File: config.mk
export PLATFORM = asap7
export DESIGN_NAME = pair_exit_drain
export DESIGN_NICKNAME = d
export VERILOG_FILES = /design/src/rtl/pair_exit_drain.sv
export SDC_FILE = /design/constraint.sdc
export NUM_CORES = 1
export LEC_CHECK = 0
export ABC_AREA = 1
export BUFFER_PORTS_ARGS = -buffer_cell BUFx2_ASAP7_75t_R
export CORE_ASPECT_RATIO = 1.5
export CORE_MARGIN = 1.2
export CORE_UTILIZATION = 50
export CORNER = BC
export CTS_BUF_LIST = BUFx16f_ASAP7_75t_R
export DETAILED_ROUTE_END_ITERATION = 6
export GPL_ROUTABILITY_DRIVEN = 0
export PLACE_DENSITY = 0.72
export SLEW_MARGIN = 40
export SYNTH_ARGS = -nofsm -noshare
export SYNTH_HDL_FRONTEND = slang
export SYNTH_SLANG_ARGS = --single-unit
File: constraint.sdc
# times in ps, capacitances in fF
create_clock -name clk -period 2970 [get_ports clk]
set_input_delay 297 -clock clk [delete_from_list [all_inputs] [get_ports clk]]
set_output_delay 297 -clock clk [all_outputs]
set_load 2 [all_outputs]
File: src/rtl/pair_exit_drain.sv
// Drains 192-bit records from the upstream pair exit FIFO into a small buffer and
// serializes each record to the host as six 32-bit words, least significant first.
// Optional build macro: PAIR_EXIT_DRAIN_ZERO_FILTER_EN drops captured all-zero records
// (the upstream FIFO presents zero when it was empty at read time).
module pair_exit_drain #(
  parameter int unsigned CAPTURE_PHASE = 2,
  parameter int unsigned BUF_DEPTH     = 2
) (
  input  logic         clk,
  input  logic         reset,
  input  logic [191:0] fifo_out,
  input  logic         fifo_qempty,
  output logic         read_ctrl,
  output logic [31:0]  m_data,
  output logic         m_valid,
  input  logic         m_ready,
  output logic         m_last,
  output logic [15:0]  rec_count
);

  localparam int unsigned PtrW = $clog2(BUF_DEPTH);
  localparam int unsigned CntW = PtrW + 1;

  typedef enum logic [1:0] {RIdle, RPulse, RWait} req_st_e;
  typedef enum logic {SIdle, SSend} ser_st_e;

  logic [3:0]      phase_q, phase_d;
  req_st_e         req_st_q, req_st_d;
  logic            read_ctrl_q, read_ctrl_d;
  logic            capture, push, pop;
  logic [191:0]    buf_q [BUF_DEPTH];
  logic [PtrW-1:0] wr_ptr_q, wr_ptr_d, rd_ptr_q, rd_ptr_d, rd_ptr_nxt;
  logic [CntW-1:0] cnt_q, cnt_d;
  ser_st_e         ser_st_q, ser_st_d;
  logic [2:0]      idx_q, idx_d;
  logic            m_valid_q, m_valid_d, m_last_q, m_last_d;
  logic [31:0]     m_data_q, m_data_d;
  logic [15:0]     rec_count_q, rec_count_d;
  logic [5:0][31:0] head_w, next_w;

  // Request side: one read pulse per frame at phase 15, sample the record at CAPTURE_PHASE.
  // Only one request can be outstanding, so buffer count alone bounds occupancy in RIdle.
  always_comb begin
    phase_d     = phase_q + 4'd1;
    req_st_d    = req_st_q;
    read_ctrl_d = 1'b0;
    capture     = 1'b0;
    unique case (req_st_q)
      RIdle: begin
        if (phase_q == 4'd14 && !fifo_qempty && cnt_q < CntW'(BUF_DEPTH)) begin
          req_st_d    = RPulse;
          read_ctrl_d = 1'b1;
        end
      end
      RPulse: req_st_d = RWait;
      RWait: begin
        if (phase_q == 4'(CAPTURE_PHASE)) begin
          req_st_d = RIdle;
          capture  = 1'b1;
        end
      end
      default: req_st_d = RIdle;
    endcase
  end

  // Buffer admission: optionally drop all-zero (empty-masked) records.
  always_comb begin
`ifdef PAIR_EXIT_DRAIN_ZERO_FILTER_EN
    push = capture && (fifo_out != '0);
`else
    push = capture;
`endif
  end

  // Serializer: registered outputs only change on a handshake, so they hold under backpressure.
  always_comb begin
    head_w      = buf_q[rd_ptr_q];
    rd_ptr_nxt  = rd_ptr_q + PtrW'(1);
    next_w      = buf_q[rd_ptr_nxt];
    pop         = 1'b0;
    ser_st_d    = ser_st_q;
    idx_d       = idx_q;
    m_valid_d   = m_valid_q;
    m_data_d    = m_data_q;
    m_last_d    = m_last_q;
    rec_count_d = rec_count_q;
    unique case (ser_st_q)
      SIdle: begin
        if (cnt_q != '0) begin
          ser_st_d  = SSend;
          idx_d     = 3'd0;
          m_valid_d = 1'b1;
          m_data_d  = head_w[0];
          m_last_d  = 1'b0;
        end
      end
      SSend: begin
        if (m_ready) begin
          if (idx_q == 3'd5) begin
            pop         = 1'b1;
            rec_count_d = rec_count_q + 16'd1;
            idx_d       = 3'd0;
            m_last_d    = 1'b0;
            // Back-to-back records when another one is already buffered.
            if (cnt_q > CntW'(1)) begin
              m_data_d = next_w[0];
            end else begin
              ser_st_d  = SIdle;
              m_valid_d = 1'b0;
              m_data_d  = '0;
            end
          end else begin
            idx_d    = idx_q + 3'd1;
            m_data_d = head_w[idx_d];
            m_last_d = (idx_d == 3'd5);
          end
        end
      end
      default: ser_st_d = SIdle;
    endcase
    wr_ptr_d = push ? wr_ptr_q + PtrW'(1) : wr_ptr_q;
    rd_ptr_d = pop ? rd_ptr_nxt : rd_ptr_q;
    cnt_d    = cnt_q + CntW'(push) - CntW'(pop);
  end

  // Record storage.
  always_ff @(posedge clk or posedge reset) begin
    if (reset) begin
      for (int i = 0; i < int'(BUF_DEPTH); i++) buf_q[i] <= '0;
    end else if (push) begin
      buf_q[wr_ptr_q] <= fifo_out;
    end
  end

  // Control and output state.
  always_ff @(posedge clk or posedge reset) begin
    if (reset) begin
      phase_q     <= 4'd15;
      req_st_q    <= RIdle;
      read_ctrl_q <= 1'b0;
      wr_ptr_q    <= '0;
      rd_ptr_q    <= '0;
      cnt_q       <= '0;
      ser_st_q    <= SIdle;
      idx_q       <= '0;
      m_valid_q   <= 1'b0;
      m_data_q    <= '0;
      m_last_q    <= 1'b0;
      rec_count_q <= '0;
    end else begin
      phase_q     <= phase_d;
      req_st_q    <= req_st_d;
      read_ctrl_q <= read_ctrl_d;
      wr_ptr_q    <= wr_ptr_d;
      rd_ptr_q    <= rd_ptr_d;
      cnt_q       <= cnt_d;
      ser_st_q    <= ser_st_d;
      idx_q       <= idx_d;
      m_valid_q   <= m_valid_d;
      m_data_q    <= m_data_d;
      m_last_q    <= m_last_d;
      rec_count_q <= rec_count_d;
    end
  end

  assign read_ctrl = read_ctrl_q;
  assign m_valid   = m_valid_q;
  assign m_data    = m_data_q;
  assign m_last    = m_last_q;
  assign rec_count = rec_count_q;

endmodule

==> impl_metrics.csv, run 1 <==
group,metric,value,unit
global_routing,grt_usage,0.110,
yosys,netlist_top_cells_area,"DFFASRHQNx1 46%, OAI21x1 15%, NAND2x1 14%",
timing,setup_violations,0,
cts,cts.clk_slew.worst_paths,15,ps
setup_path,cp_max_fo,49,
die,core_area,737,sq um
die,die-width,24.7,um
die,die_area,883,sq um
timing,skew,10.5,ps
die,dieHeight,35.8,um
die,rows,123,
layout,nFillCells,3764,
die,start_util,0.505,
setup_path,r2r_end,"buf_q[245]",
cts,hold_buffers,0,
drt,num_vias,24633,
drt,drt-pass1-iter-count,4,
yosys,synth_top_area_frac,0.457,
setup_path,cpPeakStageDelay,55,ps
setup_path,cp_common_cell,"BUFx16f",
drt,dr_wl_m3,3990,um
timing,fin_crit,500,ps
power,vdd_drop_max,0.954,mV
layout,drive_above_1_share,0.176,
setup_path,crit_buf_inv,8,
status,status,"finished, violations left",
timing,hold_ws,37.0,ps
yosys,synth_area,372,sq um
min_path,hold_class,"reg -> reg",
layout,seq_area,170,sq um
layout,syn_to_final_growth,12.5,%
cts,cts_tree,"done",
setup_path,path_cells,"INVx1 > OR4x1 > OR2x2 > NOR2x2 > BUFx16f > BUFx6f > BUFx16f > BUFx16f > BUFx6f > BUFx16f > BUFx16f > NAND2x1 > OAI21x1",
drt,drt-total-wl,8120,um
yosys,yosysTopAreaCell,"DFFASRHQNx1",
yosys,yosysUniqueCellTypes,30,
setup_path,path_delay_family,"buffers and inverters",
drt,first_iter_violations,457,
yosys,syn_inst,2492,
global_routing,grt-ovfl-total,0,
setup_path,crit_path_start,"phase_q[0]",
layout,antenna_cells_inserted,0,
drt,drc_errors,0,
yosys,syn_area_per_cell,0.149,sq um
timing,worst_pin_slew,392,ps
setup_path,worstPathRequired,3023,ps
timing,slew_violations,50,
setup_path,arrival,553,ps
layout,final_cells,3333,
setup_path,start_kind,"flop",
timing,final_hold_viol_count,0,
setup_path,r2r_cells,13,
cts,cts-htree-levels,1,
yosys,synth_warnings,1,
drt,wl_m2,3030,um
cts,cts_setup_buffers,0,
setup_path,r2r_setup_slack,2470,ps
placed_design,portBuffers,246,
timing,slew_headroom,-0.226,
placed_design,dp_hpwl,5740,um
cts,cts.sinks,449,
cts,clockBufferDepth,3,
placed_design,placedCellCount,3281,
die,ios,247,
cts,cts_resized,0,
timing,layout_worst_path_cycle_share,0.168,
setup_path,endpoint_kind,"flop",
setup_path,crit_cells,13,
yosys,ys_seq_elements,449,
status,failed_checks,"slew limit",
power,powerDensity,2020,mW/mm^2
flow_run,maxCapViolCount,0,
global_routing,grt_pass1_wl,12600,um
global_routing,grt_max_degree,134,
global_routing,grt_pass1_vias,22723,
drt,vias_per_cell,7.39,
layout,nNetsFinal,3269,
setup_path,crit_type,"reg -> reg",
layout,multiInputGateArea,180,sq um
drt,final_antenna_net_count,0,
drt,routed-wl-m4,849,um
cts,cts_buffers,23,
setup_path,critical_path.slowest_cell,"DFFASRHQNx1",
timing,fmaxAchievable,2000,MHz
timing,setup-tns-final,0,ps
setup_path,endpoint,"buf_q[245]",
cts,clock_latency,65,ps
timing,rsz0062_at_grt,"no",
cts,root_buffer,"BUFx16f",
yosys,ys_seq_area_frac,0.457,
power,p_leak,219,nW
drt,wl_per_cell,2.43,um
setup_path,r2r_start,"phase_q[0]",
==> through the flow <==
step	total power (W)	setup WS (ps)	cell area, sq um	util
finish	0.000844	2470	418	0.568
floorplan	0.000626	1513	392	-
CTS	0.000842	2507	414	0.562
global placement	0.000686	2464	403	0.546
detailed placement	0.000690	2459	406	0.550
global route	0.000872	2481	418	0.568
==> synthesized netlist by cell type <==
cell / instances
AND2x2: 165
AND2x4: 1
AND3x1: 7
AND4x1: 3
AND5x1: 2
AO21x1: 124
AO32x1: 3
AOI211x1: 58
AOI21x1: 97
AOI22x1: 30
BUFx2: 82
BUFx3: 52
BUFx4f: 23
BUFx6f: 25
DFFASRHQNx1: 449
INVx1: 103
INVx2: 4
NAND2x1: 605
NAND2x2: 1
NAND3x1: 4
NAND3x2: 1
NOR2x1: 122
NOR2x2: 5
OA21x2: 11
OAI21x1: 486
OAI22x1: 1
OR2x2: 1
OR4x1: 3
TIEHIx1: 1
XOR2x2: 23
==> routing by layer <==
layer | vias up | global-route usage
M5 | 2 | 0.0209
M4 | 161 | 0.0247
M2 | 14191 | 0.270
M6 | 0 | 0
M1 | 8845 | -
M7 | - | 0
M3 | 1434 | 0.224
==> kinds of logic after synthesis <==
kind of cell	after synthesis	synth area share
xor gates and xnor gates	23	0.00991
other	1	0.000118
DFF	449	0.457
AOI/OAI and AO/OA	810	0.255
and+or+nand+nor	920	0.219
buffers and inverters	289	0.0580
==> registers in the layout, indices dropped and copies added (netlist names) <==
name / cells
m_last: 1
wr_ptr_q: 1
rd_ptr_q: 1
req_st_q: 2
idx_q: 3
ser_st_q: 1
read_ctrl: 1
cnt_q: 2
m_data: 32
m_valid: 1
buf_q: 384
rec_count: 16
phase_q: 4
==> worst min path at each step <==
stage / start / endpoint / slack, ps / cells after the start
2_1_floorplan: buf_q[100] / buf_q[100] / 36 / 1
3_3_place_gp: buf_q[360] / buf_q[360] / 37 / 1
3_5_place_dp: buf_q[355] / buf_q[355] / 37 / 1
4_1_cts: buf_q[355] / buf_q[355] / 37 / 1
5_1_grt: buf_q[60] / buf_q[60] / 38 / 1
6_report: buf_q[323] / buf_q[323] / 37 / 1
==> placed cells by master (no fill, tap or decap), types with 5 or more instances in the layout <==
cell / synthesis / layout
AND2x2: 165 / 165
AND3x1: 7 / 7
AO21x1: 124 / 124
AOI211x1: 58 / 58
AOI21x1: 97 / 97
AOI22x1: 30 / 30
BUFx16f: 0 / 44
BUFx2: 82 / 246
BUFx3: 52 / 10
BUFx6f: 25 / 12
DFFASRHQNx1: 449 / 449
INVx1: 103 / 102
INVx2: 4 / 11
INVx3: 0 / 5
NAND2x1: 605 / 604
NOR2x1: 122 / 122
NOR2x2: 5 / 5
OA21x2: 11 / 11
OAI21x1: 486 / 486
TIEHIx1: 1 / 449
XOR2x2: 23 / 23
==> layout make-up <==
cell class	instances	share of cell area
flip-flops and latches	449	0.407
multi-input cells	1753	0.431
clock buffers	23	0.0176
well taps	246	0.0171
inverters	107	0.0115
repair buffers	290	0.0657
clock inverters	16	0.00335
tie cells	449	0.0469
==> report_power, final <==
part | internal, W | leakage (nW) | switching (W)
clock | 0.0000735 | 8.30 | 0.0000814
sequential | 0.000243 | 54.8 | 0.0000270
combinational | 0.000162 | 155 | 0.000258
==> worst reg2reg max path, stage delays in order (launching register included) <==
cell	delay, ps
DFFASRHQNx1	55
INVx1	12
OR4x1	14
OR2x2	25
NOR2x2	33
BUFx16f	32
BUFx6f	28
BUFx16f	21
BUFx16f	79
BUFx6f	51
BUFx16f	29
BUFx16f	41
NAND2x1	61
OAI21x1	11
Note: power is estimated with default switching activity, not from simulation.
==> run 2: changes to the inputs <==
--- a/config.mk
+++ b/config.mk
@@ -14,7 +14,7 @@
 export CTS_BUF_LIST = BUFx16f_ASAP7_75t_R
 export DETAILED_ROUTE_END_ITERATION = 6
 export GPL_ROUTABILITY_DRIVEN = 0
-export PLACE_DENSITY = 0.72
+export PLACE_DENSITY = 0.74
 export SLEW_MARGIN = 40
 export SYNTH_ARGS = -nofsm -noshare
 export SYNTH_HDL_FRONTEND = slang
==> constraint.sdc (replaced) <==
# times in ps, capacitances in fF
create_clock -name clk -period 405 [get_ports clk]
set_input_delay 40.5 -clock clk [delete_from_list [all_inputs] [get_ports clk]]
set_output_delay 40.5 -clock clk [all_outputs]
set_load 2 [all_outputs]
==> run 2 against run 1 <==
The run now ends clean. Largest cell class unchanged. Maximum frequency increased by 64%. Cell count increased by 9.7%. Routed wire length increased by 2.0%. Sequential power increased to 7.4 times the previous value. Register-to-register slack got worse by 2400 ps. Design area increased by 5.0%. Utilization increased by 2.8 points.
==> impl_metrics.csv, run 2 (same netlist as run 1, synthesis figures left out) <==
group,metric,value,unit
status,status,"finished, final reports clean",
drt,drc_errors,0,
die,die-width,24.7,um
drt,drt-total-wl,8280,um
global_routing,grt_usage,0.112,
setup_path,worstPathRequired,451,ps
timing,setup_violations,0,
setup_path,arrival,351,ps
cts,cts_buffers,23,
placed_design,dp_worst_setup_slack,101,ps
global_routing,grt_pass1_wl,13000,um
timing,layout_worst_path_cycle_share,0.753,
global_routing,grt-ovfl-total,0,
timing,worst_pin_slew,193,ps
setup_path,critical_path.slowest_cell,"DFFASRHQNx1",
power,vdd_drop_max,6.15,mV
timing,fmaxAchievable,3280,MHz
flow_run,maxCapViolCount,0,
timing,skew,6.98,ps
placed_design,portBuffers,246,
placed_design,dp_hpwl,5980,um
min_path,min-delay-start,"fifo_out[143]",
die,dieHeight,35.8,um
layout,largest_register_ffs,384,
die,start_util,0.505,
cts,cts.sinks,449,
setup_path,r2r_cells,8,
setup_path,cp_max_fo,44,
setup_path,cpPeakStageDelay,55,ps
timing,setup-tns-final,0,ps
timing,worst_slack,100,ps
die,die_area,883,sq um
drt,first_iter_violations,569,
timing,slew_violations,0,
layout,nNetsFinal,3590,
cts,clock_latency,62,ps
power,p_leak,229,nW
timing,final_hold_viol_count,0,
drt,wl_per_cell,2.26,um
cts,hold_buffers,295,
setup_path,crit_type,"reg -> reg",
setup_path,cp_common_cell,"BUFx6f",
setup_path,endpoint_kind,"flop",
setup_path,path_cells,"INVx1 > OR4x1 > OR2x2 > NOR2x2 > BUFx6f > BUFx6f > NAND2x1 > OAI21x1",
die,rows,123,
power,powerDensity,14200,mW/mm^2
drt,num_vias,25858,
die,core_area,737,sq um
setup_path,start_kind,"flop",
cts,cts_tree,"done",
setup_path,r2r_start,"phase_q[0]",
layout,final_common_cell,"NAND2x1",
min_path,min_path_cells,4,
layout,nFillCells,3731,
layout,drive_above_1_share,0.254,
drt,final_antenna_net_count,0,
setup_path,r2r_setup_slack,100,ps
timing,fin_crit,305,ps
global_routing,grt_pass1_vias,24137,
cts,cts_resized,0,
layout,antenna_cells_inserted,0,
min_path,hold_class,"in -> reg",
cts,root_buffer,"BUFx16f",
timing,rsz0062_at_grt,"no",
cts,clockBufferDepth,3,
setup_path,r2r_end,"buf_q[125]",
min_path,hold_end,"buf_q[335]",
layout,syn_to_final_growth,18.1,%
layout,layout_common_cells,"604 x NAND2x1, 541 x BUFx2, 486 x OAI21x1, 449 x DFFASRHQNx1, 449 x TIEHIx1",
drt,drt-pass1-iter-count,5,
global_routing,grt_max_degree,89,
drt,vias_per_cell,7.07,
timing,slew_headroom,0.397,
cts,cts-htree-levels,1,
cts,cts_setup_buffers,0,
layout,top_register,"buf_q",
cts,cts.clk_slew.worst_paths,21,ps
die,ios,247,
run 2: cell types whose count changed in the layout (fill, tap and decap cells not counted), moves of 3 or more:
cell and change:
BUFx6f +12, BUFx2 +295, BUFx3 +33, BUFx16f -20, INVx4 +3, INVx2 -4
run 2: area by class of cell:
class,instances,area (sq um),share of cell area
repair buffers,611,47.7,0.109
clock buffers,23,7.38,0.0168
clock inverters,18,1.94,0.00442
inverters,107,4.91,0.0112
tie cells,449,19.6,0.0447
flip-flops and latches,449,170,0.388
well taps,246,7.17,0.0163
multi-input cells,1753,180,0.410
run 2: power breakdown:
| group | total, W | switching (W) | internal [W] |
|---|---|---|---|
| registers | 0.00199 | 0.000207 | 0.00178 |
| logic | 0.00307 | 0.00189 | 0.00118 |
| clock network | 0.00117 | 0.000621 | 0.000547 |
| total | 0.00623 | 0.00272 | 0.00351 |
run 2: critical path: cells and delay by family, from the launching register on:
kind            cells  cell delay [ps]
flops               1               55
buf+inv             3               69
compound gates      1                8
simple gates        4              103
run 2: how the worst max path moves through the flow:
stage | from | endpoint | slack [ps] | cells past startpoint
2_1_floorplan | reset | phase_q[0] | 66 | 1
3_3_place_gp | idx_q[0] | rec_count[6] | 105 | 7
3_5_place_dp | idx_q[0] | rec_count[6] | 101 | 7
4_1_cts | idx_q[0] | rec_count[6] | 99 | 7
5_1_grt | idx_q[0] | rec_count[6] | 86 | 7
6_report | phase_q[0] | buf_q[125] | 100 | 8
run 2: through the flow:
step | cell area [sq um] | cells | power [W] | hold WS [ps] | utilization
2_1_floorplan | 392 | 2940 | 0.00453 | 35.9 | -
3_3_place_gp | 408 | 3318 | 0.00498 | 36.7 | 0.553
3_5_place_dp | 408 | 3318 | 0.00501 | 37.0 | 0.553
4_1_cts | 439 | 3654 | 0.00623 | 0.00490 | 0.595
5_1_grt | 439 | 3656 | 0.00644 | 2.35 | 0.596
6_report | 439 | 3656 | 0.00623 | 3.44 | 0.596
run 2: per-layer routing:
layer | vias up | track usage | wire (um)
M2 | 14729 | 0.278 | 3090
M4 | 163 | 0.0171 | 816
M7 | - | 0 | 0
M6 | 0 | 0 | 0
M5 | 0 | 0.0179 | 197
M3 | 1477 | 0.236 | 4180
M1 | 9489 | - | -
